==> config.mk <==
export PLATFORM = asap7
export DESIGN_NAME = opb_register_simulink2ppc_snap_flat
export DESIGN_NICKNAME = d
export VERILOG_FILES = /design/src/rtl/opb_register_simulink2ppc_snap_if.sv /design/src/rtl/opb_register_simulink2ppc_snap.sv /design/src/flat_wrapper.sv
export SDC_FILE = /design/constraint.sdc
export NUM_CORES = 1
export LEC_CHECK = 0
export CORE_ASPECT_RATIO = 2
export CORE_MARGIN = 2
export CORE_UTILIZATION = 31
export CORNER = TC
export DETAILED_ROUTE_END_ITERATION = 16
export DONT_BUFFER_PORTS = 1
export GPL_ROUTABILITY_DRIVEN = 0
export HOLD_SLACK_MARGIN = 8.0
export PLACE_DENSITY = 0.56
export SLEW_MARGIN = 40
export SYNTH_ARGS = -nofsm -noshare
export SYNTH_HDL_FRONTEND = slang
export SYNTH_SLANG_ARGS = --single-unit
==> constraint.sdc <==
# times in ps, capacitances in fF
create_clock -name OPB_Clk -period 525 [get_ports OPB_Clk]
set_input_delay 26.25 -clock OPB_Clk [delete_from_list [all_inputs] [get_ports OPB_Clk]]
set_output_delay 26.25 -clock OPB_Clk [all_outputs]
set_load 5 [all_outputs]
==> src/rtl/opb_register_simulink2ppc_snap_if.sv <==
// OPB slave-side bus bundle for the simulink2ppc snapshot register.
// Signal names and big-endian bit numbering follow the OPB bus itself.
interface opb_register_simulink2ppc_snap_if;
  logic [0:31] OPB_ABus;
  logic [0:3]  OPB_BE;
  logic [0:31] OPB_DBus;
  logic        OPB_RNW;
  logic        OPB_select;
  logic        OPB_seqAddr;
  logic [0:31] Sl_DBus;
  logic        Sl_errAck;
  logic        Sl_retry;
  logic        Sl_toutSup;
  logic        Sl_xferAck;

  modport master (
    output OPB_ABus, OPB_BE, OPB_DBus, OPB_RNW, OPB_select, OPB_seqAddr,
    input  Sl_DBus, Sl_errAck, Sl_retry, Sl_toutSup, Sl_xferAck
  );

  modport slave (
    input  OPB_ABus, OPB_BE, OPB_DBus, OPB_RNW, OPB_select, OPB_seqAddr,
    output Sl_DBus, Sl_errAck, Sl_retry, Sl_toutSup, Sl_xferAck
  );
endinterface

==> src/rtl/opb_register_simulink2ppc_snap.sv <==
// Fabric-to-PPC snapshot register: captures user words into a holding register with a
// full flag and a saturating overflow counter, exposed as DATA/STATUS/CONTROL on OPB.
module opb_register_simulink2ppc_snap #(
    parameter logic [31:0] C_BASEADDR   = 32'h0000_0000,
    parameter logic [31:0] C_HIGHADDR   = 32'h0000_00FF,
    parameter int unsigned C_OPB_AWIDTH = 32,
    parameter int unsigned C_OPB_DWIDTH = 32,
    parameter int unsigned C_OVERWRITE  = 1,
    parameter string       C_FAMILY     = "virtex5"
) (
    input  logic                                  OPB_Clk,
    input  logic                                  OPB_Rst,
    opb_register_simulink2ppc_snap_if.slave       opb,
    input  logic [31:0]                           user_data_in,
    input  logic                                  user_valid,
    output logic                                  user_full
);

    typedef enum logic [1:0] {StIdle, StAck, StWait} state_e;

    localparam logic [5:0] RegData    = 6'd0;
    localparam logic [5:0] RegStatus  = 6'd1;
    localparam logic [5:0] RegControl = 6'd2;

    state_e      state_q, state_d;
    logic [31:0] hold_q, hold_d;
    logic        full_q, full_d;
    logic [15:0] ovf_q, ovf_d;
    logic        ack_q, ack_d;
    logic [0:31] rdata_q, rdata_d;

    logic        hit;
    logic        data_rd;
    logic        ovf_clr;
    logic        ovf_inc;
    logic [5:0]  reg_sel;
    logic [32:0] diff_lo, diff_hi;
    logic        unused_ok;

    // Window check by borrow of 33-bit differences, so a zero base needs no special case
    assign diff_lo = {1'b0, opb.OPB_ABus} - {1'b0, C_BASEADDR};
    assign diff_hi = {1'b0, C_HIGHADDR} - {1'b0, opb.OPB_ABus};
    assign hit     = opb.OPB_select && !diff_lo[32] && !diff_hi[32];
    assign reg_sel = opb.OPB_ABus[24:29];

    always_ff @(posedge OPB_Clk) begin
        if (OPB_Rst) begin
            state_q <= StIdle;
        end else begin
            state_q <= state_d;
        end
    end

    always_comb begin
        state_d = state_q;
        unique case (state_q)
            StIdle:  if (hit) state_d = StAck;
            StAck:   state_d = StWait;
            StWait:  if (!opb.OPB_select) state_d = StIdle;
            default: state_d = StIdle;
        endcase
    end

    // Bus outputs are registered, so the ack and its side effects land on the same edge
    always_comb begin
        ack_d   = 1'b0;
        rdata_d = '0;
        data_rd = 1'b0;
        ovf_clr = 1'b0;
        if (state_q == StAck) begin
            ack_d = 1'b1;
            if (opb.OPB_RNW) begin
                case (reg_sel)
                    RegData: begin
                        rdata_d = hold_q;
                        data_rd = 1'b1;
                    end
                    RegStatus: rdata_d = {ovf_q, 15'd0, full_q};
                    default:   rdata_d = '0;
                endcase
            end else if (reg_sel == RegControl && opb.OPB_BE[3] && opb.OPB_DBus[31]) begin
                ovf_clr = 1'b1;
            end
        end
    end

    // A DATA read frees the slot in the same cycle, so a coincident word is a clean load
    always_comb begin
        hold_d  = hold_q;
        full_d  = full_q;
        ovf_inc = 1'b0;
        if (user_valid) begin
            if (!full_q || data_rd) begin
                hold_d = user_data_in;
                full_d = 1'b1;
            end else begin
                ovf_inc = 1'b1;
                if (C_OVERWRITE != 0) hold_d = user_data_in;
            end
        end else if (data_rd) begin
            full_d = 1'b0;
        end

        ovf_d = ovf_q;
        if (ovf_clr) begin
            ovf_d = '0;
        end else if (ovf_inc && ovf_q != 16'hFFFF) begin
            ovf_d = ovf_q + 16'd1;
        end
    end

    always_ff @(posedge OPB_Clk) begin
        if (OPB_Rst) begin
            hold_q  <= '0;
            full_q  <= 1'b0;
            ovf_q   <= '0;
            ack_q   <= 1'b0;
            rdata_q <= '0;
        end else begin
            hold_q  <= hold_d;
            full_q  <= full_d;
            ovf_q   <= ovf_d;
            ack_q   <= ack_d;
            rdata_q <= rdata_d;
        end
    end

    assign opb.Sl_xferAck = ack_q;
    assign opb.Sl_DBus    = rdata_q;
    assign opb.Sl_errAck  = 1'b0;
    assign opb.Sl_retry   = 1'b0;
    assign opb.Sl_toutSup = 1'b0;
    assign user_full      = full_q;

    assign unused_ok = ^{opb.OPB_seqAddr, opb.OPB_BE[0:2], opb.OPB_DBus[0:30],
                         opb.OPB_ABus[30:31], diff_lo[31:0], diff_hi[31:0]};

endmodule

==> src/flat_wrapper.sv <==
// flat-port wrapper written by rule: the top's interface ports become plain ports
module opb_register_simulink2ppc_snap_flat 
#(
    parameter logic [31:0] C_BASEADDR   = 32'h0000_0000,
    parameter logic [31:0] C_HIGHADDR   = 32'h0000_00FF,
    parameter int unsigned C_OPB_AWIDTH = 32,
    parameter int unsigned C_OPB_DWIDTH = 32,
    parameter int unsigned C_OVERWRITE  = 1,
    parameter string       C_FAMILY     = "       "
)
  (OPB_Clk, OPB_Rst, user_data_in, user_valid, user_full, opb_OPB_ABus, opb_OPB_BE, opb_OPB_DBus, opb_OPB_RNW, opb_OPB_select, opb_OPB_seqAddr, opb_Sl_DBus, opb_Sl_errAck, opb_Sl_retry, opb_Sl_toutSup, opb_Sl_xferAck);
  opb_register_simulink2ppc_snap_if opb_i ();
  input  logic OPB_Clk;
  input  logic OPB_Rst;
  input  logic [31:0] user_data_in;
  input  logic user_valid;
  output logic user_full;
  input wire logic [$bits(opb_i.OPB_ABus)-1:0] opb_OPB_ABus;
  input wire logic [$bits(opb_i.OPB_BE)-1:0] opb_OPB_BE;
  input wire logic [$bits(opb_i.OPB_DBus)-1:0] opb_OPB_DBus;
  input wire logic [$bits(opb_i.OPB_RNW)-1:0] opb_OPB_RNW;
  input wire logic [$bits(opb_i.OPB_select)-1:0] opb_OPB_select;
  input wire logic [$bits(opb_i.OPB_seqAddr)-1:0] opb_OPB_seqAddr;
  output wire logic [$bits(opb_i.Sl_DBus)-1:0] opb_Sl_DBus;
  output wire logic [$bits(opb_i.Sl_errAck)-1:0] opb_Sl_errAck;
  output wire logic [$bits(opb_i.Sl_retry)-1:0] opb_Sl_retry;
  output wire logic [$bits(opb_i.Sl_toutSup)-1:0] opb_Sl_toutSup;
  output wire logic [$bits(opb_i.Sl_xferAck)-1:0] opb_Sl_xferAck;
  assign opb_i.OPB_ABus = opb_OPB_ABus;
  assign opb_i.OPB_BE = opb_OPB_BE;
  assign opb_i.OPB_DBus = opb_OPB_DBus;
  assign opb_i.OPB_RNW = opb_OPB_RNW;
  assign opb_i.OPB_select = opb_OPB_select;
  assign opb_i.OPB_seqAddr = opb_OPB_seqAddr;
  assign opb_Sl_DBus = opb_i.Sl_DBus;
  assign opb_Sl_errAck = opb_i.Sl_errAck;
  assign opb_Sl_retry = opb_i.Sl_retry;
  assign opb_Sl_toutSup = opb_i.Sl_toutSup;
  assign opb_Sl_xferAck = opb_i.Sl_xferAck;
  opb_register_simulink2ppc_snap #(.C_BASEADDR(C_BASEADDR), .C_HIGHADDR(C_HIGHADDR), .C_OPB_AWIDTH(C_OPB_AWIDTH), .C_OPB_DWIDTH(C_OPB_DWIDTH), .C_OVERWRITE(C_OVERWRITE), .C_FAMILY(C_FAMILY)) u_core (.OPB_Clk(OPB_Clk), .OPB_Rst(OPB_Rst), .opb(opb_i), .user_data_in(user_data_in), .user_valid(user_valid), .user_full(user_full));
endmodule
==> metrics, run 1 <==
outcome=complete, no violations; max_cap viols=0; CP arrival=roughly 370 ps; Nets=566; share of layout cells above drive strength 1=between 40% and 50%; ANT nets after route=0; area growth from synthesis to layout=27.8%; Post-synth ARST share=0%; die footprint=~280 um^2; Inserted Clock Buffers=9; Seq/Total Area, Yosys=between 50 and 60%; ant diodes=0; pin count of the biggest net entering global routing=~40; Peak Freq=about 3.1 GHz; H-tree levels=3; Req. time, crit path=about 570 ps; first-pass GRT wire length=around 1.8 mm; most frequent cell after synthesis=DFFHQNx1; Iteration-0 DRC Markers=73; Yosys cell types=28; total gr overflow=0; RSZ-0062 raised after global routing=false; startpoint types=register; register bit total from synthesis=84; setup ws final=about 200 ps; max_slew headroom=between 40% and 50%; synth cell count leaders=84 x DFFHQNx1, 54 x INVx1, 38 x OA211x2, 36 x NAND2x1, 25 x NOR2x1; top cell type's share of synthesized area=just over 50%; Worst Tran Pin Value=171 ps; clock root cell=BUFx4; Routed WL per cell=between 1.5 and 2 um; TritonRoute pass-1 iters=4; M3 wire len=598 um; clock buffer depth=2; Hold Fails Final Rpt=0; Skew-Pair Late Insertion Delay=between 60 and 70 ps; Synth Instances=348; Die Y=between 20 and 25 um; Die Wd=approximately 13 um; Initial Utilization=31.5%; Lkg Pwr=roughly 51 nW; Slew Viols, Final=0; Hold Crit Class=primary input to register; total global-route track usage=4.97%; cell area after synthesis=slightly below 50 um^2; cell taking the most area after synthesis=DFFHQNx1; pwr/cell area=~6000 nW/um^2; I/O pin count=between 100 and 150; top_reg_cell synth=DFFHQNx1; M2 track demand over resource=roughly 8.4%; fin crit period=between 300 and 400 ps; Buffers on Ports=0; GRT M4 Usage=under 10%; syn avg cell area=0.140 um^2; Post-CTS Resized=0; hpwl dp=855 um; Remaining DRCs=0; Final Cycle Share=61.1%; post-CTS setup buffer count=0; yosys warns=1; VDD IR max=1710 uV; crit-path max FO=13; Routed WL=~1.2 mm; vias per std cell=between 5 and 6; CTS tree=done; CP Capture Type=register; core region area=around 150 um^2; Via Count=~3500; Worst Skew=5.29 ps; row count=65; clk sink count=84; final setup vio count=0; M3 Use GR=between 10% and 20%; post-place setup slack=between 200 and 250 ps; Post-Route Setup TNS=0 ps; Routed M4 length=a little over 100 um; post-route cell area=62.2 um^2; DRT M2 WL=around 360 um; Post-DP Area=51.7 um^2; vias in the first global route=about 3400; top cells by area, synth=DFFHQNx1 50%, OA211x2 9.1%, NAND2x1 6.5%, OAI22x1 5.1%, INVx1 4.9%; clock slew at reported path FFs=29 ps; gr busiest metal=M3; critical path class=register to register
==> worst max-delay path, cell delays in order (launching register included) <==
cell	delay (ps)
DFFHQNx1	58
INVx1	23
AND5x1	64
INVx1	19
OR2x2	46
BUFx12	42
BUFx12f	25
OAI22x1	16
==> sequential cells by signal, summed over array words and instances (netlist names) <==
name	cells
u_core.hold_q	32
u_core.ovf_q	16
u_core.opb.Sl_xferAck	1
u_core.state_q	2
u_core.user_full	1
u_core.opb.Sl_DBus	32
==> cell type report <==
cell class              count  area (um^2)
fillers                   743         92.3
inverters                  54         2.39
clock buffers              13         1.75
repair buffers            121         9.30
well taps                 130         3.79
flip-flops and latches     84         24.5
clock inverters             3        0.292
multi-input cells         187         20.0
tie cells                   3        0.131
==> metrics by stage <==
stage          util [%]  hold slack (ps)  total power [W]  std cells
2_1_floorplan         -             21.0         0.000224        350
3_3_place_gp       32.9             22.0         0.000225        459
3_5_place_dp       33.4             22.5         0.000225        463
4_1_cts            39.5             5.43         0.000367        580
5_1_grt            40.2             10.8         0.000377        595
6_report           40.2             10.6         0.000367        595
==> power by group <==
group | internal, W | switching [W] | leakage (nW) | total, W
logic | 0.0000196 | 0.0000144 | 29.3 | 0.0000341
registers | 0.000193 | 0.00000499 | 18.7 | 0.000198
clock network | 0.0000664 | 0.0000682 | 2.66 | 0.000135
total | 0.000279 | 0.0000876 | 50.6 | 0.000367
==> per-layer routing <==
metal / share of wire, % / up-vias
M6: 0 / 0
M4: 8.7 / 72
M5: 7.9 / 0
M7: 0 / -
M1: - / 1407
M3: 52 / 188
M2: 32 / 1836
==> kinds of logic (layout without fill, tap and decap cells) <==
family	count (synthesis)	in the layout	synth area share, %
buf+inv	76	191	8.42
flops	84	84	50.4
compound gates	85	85	21.7
other cells	1	3	0.0899
simple gates	102	102	19.5
==> cells in the final DEF (no fill, tap or decap), types with 2 or more instances in the layout <==
cell type    n
AND2x2       2
AND3x1       5
AND4x1       2
AND5x1       3
AO21x1       7
AOI211x1     4
AOI21x1      4
BUFx2      117
BUFx4        9
BUFx4f       2
DFFHQNx1    84
INVx1       52
INVx2        2
NAND2x1     36
NOR2x1      25
OA211x2     38
OA21x2       8
OAI21x1      3
OAI22x1     17
OR2x2        4
OR3x1        6
OR4x1       11
OR5x1        7
TIELOx1      3
==> path summary, 6_finish.rpt <==
kind	endpoint	cells past startpoint	slack [ps]	from
worst max-delay path	u_core.opb.Sl_DBus[15]	7	204	u_core.state_q[0]
worst min-delay path	u_core.state_q[1]	5	11	opb_OPB_select
worst max register to register	u_core.opb.Sl_DBus[15]	7	204	u_core.state_q[0]
worst min register to register	u_core.opb.Sl_DBus[0]	1	50	u_core.hold_q[31]
==> what timing repair did <==
| item | 4_1_cts | 5_1_grt |
|---|---|---|
| endpoints found under the hold margin | 53 | 15 |
| endpoints found under the setup margin | 0 | 0 |
| hold buffers | 101 | 15 |
No activity file was read; power rests on OpenSTA's default activity.
==> run 2, diff against run 1 <==
- PLACE_DENSITY: 0.56 -> 0.58
- clock period: 525 -> 273 ps (I/O delays scaled with it)
==> run 2 against run 1 <==
Net effect: sequential share of layout area shrank 2.3 points; first-iteration DRC count shrank 27%; clock power grew 130%; highest routed layer unchanged; sequential power grew 92%; non-clock buffer count grew 44; worst hold slack lost 1.2 ps; largest power group unchanged; die area is the same; critical endpoint is now u_core.opb.Sl_DBus[10]; worst setup slack lost 200 ps.
==> metrics, run 2 (same netlist as run 1, synthesis figures left out) <==
final setup vio count=0 (unchanged); Post-DP Area=53.4 um^2 (+3.4%); crit-path max FO=17 (+4); ANT nets after route=0 (unchanged); M3 wire len=658 um (+10%); outcome=complete, no violations; hold slack=9.38 ps (-1.21 ps); vias per std cell=5.77 (-2.0%); Crit path top cell by count=BUFx3; Worst path max stage delay=57 ps (-7 ps); area growth from synthesis to layout=35.9%; share of layout cells above drive strength 1=46.5% (+4.8 points); Worst path slowest cell=DFFHQNx1; CP arrival=316 ps (-54 ps); total global-route track usage=5.19% (+0.22 points); Post-CTS Resized=0 (unchanged); I/O pin count=143 (unchanged); core region area=154 um^2 (unchanged); max_slew headroom=62.6% (+16 points); most frequent cells in the layout=139 x BUFx2, 84 x DFFHQNx1, 53 x INVx1; Post-Route Setup TNS=0 ps (unchanged); Skew-Pair Late Insertion Delay=66 ps (about the same); hpwl dp=897 um (+4.8%); pwr/cell area=11600 nW/um^2 (+96%); VDD IR max=5650 uV (+230%); Power, Total=0.000766 W (+110%); Top delay family on crit path=buffers and inverters; Inserted Clock Buffers=9 (unchanged); Slew Viols, Final=0 (unchanged); fillers=741 (-0.27%); TritonRoute pass-1 iters=4 (unchanged); H-tree levels=3 (unchanged); Nets=611 (+8.0%); Remaining DRCs=0 (unchanged); setup ws final=5.97 ps (-198 ps); max layer used=M5; clock root cell=BUFx4; Lkg Pwr=56.3 nW (+11%); Routed WL per cell=1.90 um (-2.0%); Final Cycle Share=97.8% (+37 points); Peak Freq=3.74 GHz (+20%); Die Wd=12.9 um (unchanged); Worst Tran Pin Value=120 ps (-51.9 ps); Routed WL=1.22 mm (+5.4%); vias in the first global route=3561 (+5.7%); post-route cell area=66.1 um^2 (+6.3%); Worst Skew=5.30 ps (+0.0125 ps); Initial Utilization=31.5% (unchanged); Hold Crit Class=primary input to register; max_cap viols=0 (unchanged); first-pass GRT wire length=1.84 mm (+4.8%); clock slew at reported path FFs=28 ps (about the same); ant diodes=0 (unchanged); Req. time, crit path=322 ps (-252 ps); Buffers on Ports=0 (unchanged); die footprint=279 um^2 (unchanged); RSZ-0062 raised after global routing=false; Via Count=3692 (+5.4%); DRT M2 WL=379 um (+4.1%); Die Y=21.7 um (unchanged); Iteration-0 DRC Markers=53 (-27%); post-CTS setup buffer count=0 (unchanged); critical path class=register to register; Hold Fails Final Rpt=0 (unchanged); WP buf/inv=4 (unchanged); fin crit period=267 ps (-53.5 ps); commonest non-fill, non-tap cell in the layout=BUFx2; clk sink count=84 (unchanged); CTS tree=done; Routed M4 length=88 um (-13%); row count=65 (unchanged); CP Capture Type=register; startpoint types=register; post-place setup slack=9.80 ps (-205 ps); CP Cell Sequence=INVx1, BUFx3, NAND2x1, OR5x1, BUFx2, BUFx3, OAI22x1; clock buffer depth=2 (unchanged); pin count of the biggest net entering global routing=54 (+32%); total gr overflow=0 (unchanged)
[run 2: changes by cell type in the layout (fill, tap and decap cells not counted), moves of 2 or more]
cell	delta
BUFx3	+24
BUFx4f	-2
BUFx24	+2
BUFx2	+22
BUFx6f	+2
[run 2: area by class of cell]
| class | instances | area, um^2 | share of cell area, % |
|---|---|---|---|
| inverter | 54 | 2.38 | 3.60 |
| multi-input combinational | 188 | 20.1 | 30.4 |
| clock inverter | 2 | 0.190 | 0.287 |
| tie | 3 | 0.131 | 0.199 |
| tap | 130 | 3.79 | 5.74 |
| clock buffer | 14 | 2.38 | 3.60 |
| sequential | 84 | 24.5 | 37.1 |
| timing repair buffer | 165 | 12.6 | 19.1 |
[run 2: timing repair]
| action | in CTS | in global routing |
|---|---|---|
| hold endpoints to repair | 67 | 27 |
| setup endpoints to repair | 0 | 1 |
| hold buffers | 101 | 36 |
[run 2: power breakdown]
group / internal [W] / switching (W)
Clock: 0.000179 / 0.000131
Combinational: 0.0000437 / 0.0000310
Sequential: 0.000372 / 0.00000876
[run 2: final timing paths]
| check | startpoint | endpoint | slack, ps | cells after the start |
|---|---|---|---|---|
| setup / recovery | u_core.state_q[0] | u_core.opb.Sl_DBus[10] | 6 | 7 |
| hold / removal | OPB_Rst | u_core.ovf_q[12] | 9 | 4 |
| setup reg to reg | u_core.state_q[0] | u_core.opb.Sl_DBus[10] | 6 | 7 |
| hold reg to reg | u_core.hold_q[23] | u_core.opb.Sl_DBus[8] | 51 | 1 |
[run 2: metrics by stage]
step | instances | utilization, %
after global routing | 640 | 42.8
final | 640 | 42.8
after global placement | 486 | 34.6
after detailed placement | 486 | 34.6
after floorplan | 350 | -
after CTS | 603 | 41.0
[run 2: layer usage]
metal / global-route usage [%] / up-vias
M1: - / 1499
M2: 8.92 / 1935
M3: 11.3 / 179
M4: 1.59 / 79
M5: 3.33 / 0
M6: 0 / 0
M7: 0 / -
[run 2: worst min-delay path, stage by stage]
cell,delay [ps]
BUFx2,13
BUFx2,23
AOI21x1,20
AND3x1,19
==> run 3, diff against run 2 <==
--- a/constraint.sdc
+++ b/constraint.sdc
@@ -3,3 +3,3 @@
 set_input_delay 13.65 -clock OPB_Clk [delete_from_list [all_inputs] [get_ports OPB_Clk]]
 set_output_delay 13.65 -clock OPB_Clk [all_outputs]
-set_load 5 [all_outputs]
+set_load 10 [all_outputs]
==> run 3 against run 2 <==
Net effect: routed wire length fell by 5.1%; worst hold slack better by 2.6 ps; non-clock buffer count fell by 16; register-to-register slack gained 3 ps; die area stayed put; maximum frequency grew 0.97%; sequential share of layout area grew 1.3 points; power fell by 12%; clock-buffer cell count is 1 lower; critical path type unchanged; critical endpoint is now u_core.ovf_q[5]; largest cell class unchanged; highest routed layer unchanged.
==> metrics, run 3 (same netlist as run 1, synthesis figures left out) <==
outcome=complete, no violations; CP arrival=316 ps (about the same); most frequent cells in the layout=123 x BUFx2, 84 x DFFHQNx1, 52 x INVx1; I/O pin count=143 (unchanged); Remaining DRCs=0 (unchanged); vias per std cell=5.87 (+1.7%); pwr/cell area=10500 nW/um^2 (-9.2%); clock root cell=BUFx4; final setup vio count=0 (unchanged); Post-Route Setup TNS=0 ps (unchanged); critical path class=register to register; Hold Fails Final Rpt=0 (unchanged); Hold Crit Class=primary input to register; Die Wd=12.9 um (unchanged); Worst Skew=4.51 ps (-0.785 ps); first-pass GRT wire length=1.75 mm (-5.0%); pin count of the biggest net entering global routing=51 (-5.6%); Routed WL per cell=1.85 um (-2.5%); Inserted Clock Buffers=9 (unchanged); TritonRoute pass-1 iters=4 (unchanged); total global-route track usage=4.95% (-0.24 points); H-tree levels=3 (unchanged); commonest non-fill, non-tap cell in the layout=BUFx2; Req. time, crit path=325 ps (+3 ps); total gr overflow=0 (unchanged); Slew Viols, Final=0 (unchanged); max_slew headroom=66.9% (+4.3 points); Nets=594 (-2.8%); ANT nets after route=0 (unchanged); row count=65 (unchanged); Lkg Pwr=53.3 nW (-5.3%); Die Y=21.7 um (unchanged); Final Cycle Share=96.9% (-0.94 points); Buffers on Ports=0 (unchanged); clock slew at reported path FFs=25 ps (-3 ps); RSZ-0062 raised after global routing=false; Routed WL=1.16 mm (-5.1%); CP Capture Type=register; Iteration-0 DRC Markers=68 (+28%); VDD IR max=2260 uV (-60%); max_cap viols=0 (unchanged); fin crit period=264 ps (-2.57 ps); hold slack=12.0 ps (+2.59 ps); Initial Utilization=31.5% (unchanged); share of layout cells above drive strength 1=45.2% (-1.2 points); Worst Tran Pin Value=106 ps (-13.7 ps); Via Count=3656 (-0.98%); crit-path max FO=7 (-10); area growth from synthesis to layout=31.3%; hpwl dp=867 um (-3.3%); clk sink count=84 (unchanged); ant diodes=0 (unchanged); CTS tree=done; Peak Freq=3.78 GHz (+0.97%); die footprint=279 um^2 (unchanged); startpoint types=register; vias in the first global route=3460 (-2.8%); Skew-Pair Late Insertion Delay=65 ps (about the same); clock buffer depth=2 (unchanged); core region area=154 um^2 (unchanged)
-- run 3: critical path: stages (launching register included) --
cell	delay (ps)
DFFHQNx1	56
OR5x1	66
NOR2x2	24
AO221x1	49
OR3x1	29
AND3x1	26
-- run 3: layer usage --
metal	share of wire, %	routed length, um	GRT usage [%]	up-vias
M1	-	-	-	1463
M6	0	0	0	0
M4	8.6	99	2.05	78
M5	7.5	87	3.15	0
M3	54	621	10.7	196
M7	0	0	0	-
M2	30	347	8.17	1919
-- run 3: final timing paths --
| path | startpoint | to | slack (ps) | depth (start not counted) |
|---|---|---|---|---|
| worst min register to register | u_core.hold_q[30] | u_core.opb.Sl_DBus[1] | 50 | 1 |
| worst max register to register | u_core.ovf_q[3] | u_core.ovf_q[5] | 9 | 5 |
| worst min-delay path | user_data_in[15] | u_core.hold_q[15] | 12 | 4 |
| worst max-delay path | u_core.ovf_q[3] | u_core.ovf_q[5] | 9 | 5 |
-- run 3: final cells by class --
cell class,count,area (um^2)
Clock buffer,13,1.43
Clock inverter,3,0.219
Fill cell,762,90.6
Inverter,54,2.39
Multi-Input combinational cell,187,20.0
Sequential cell,84,24.5
Tap cell,130,3.79
Tie cell,3,0.131
Timing Repair Buffer,149,11.4
-- run 3: metrics by stage --
| step | utilization (%) | worst slack (ps) | power, W | cell area [um^2] | std cells |
|---|---|---|---|---|---|
| after floorplan | - | 3.33 | 0.000434 | 48.7 | 350 |
| after global placement | 34.4 | 7.49 | 0.000436 | 53.2 | 484 |
| after detailed placement | 34.4 | 6.53 | 0.000437 | 53.2 | 484 |
| after CTS | 40.3 | 5.30 | 0.000670 | 62.2 | 601 |
| after global routing | 41.3 | 0.194 | 0.000690 | 63.8 | 623 |
| final | 41.3 | 8.54 | 0.000671 | 63.8 | 623 |
-- run 3: where the power goes --
group          internal (W)  switching (W)
clock             0.0000959       0.000122
sequential         0.000372     0.00000878
combinational     0.0000409      0.0000315
total              0.000509       0.000163
-- run 3: what timing repair did --
item	in CTS	in global routing
resized for setup	0	1
hold buffers	101	21
endpoints found under the setup margin	0	2
hold endpoints to repair	65	19
setup buffers	0	1
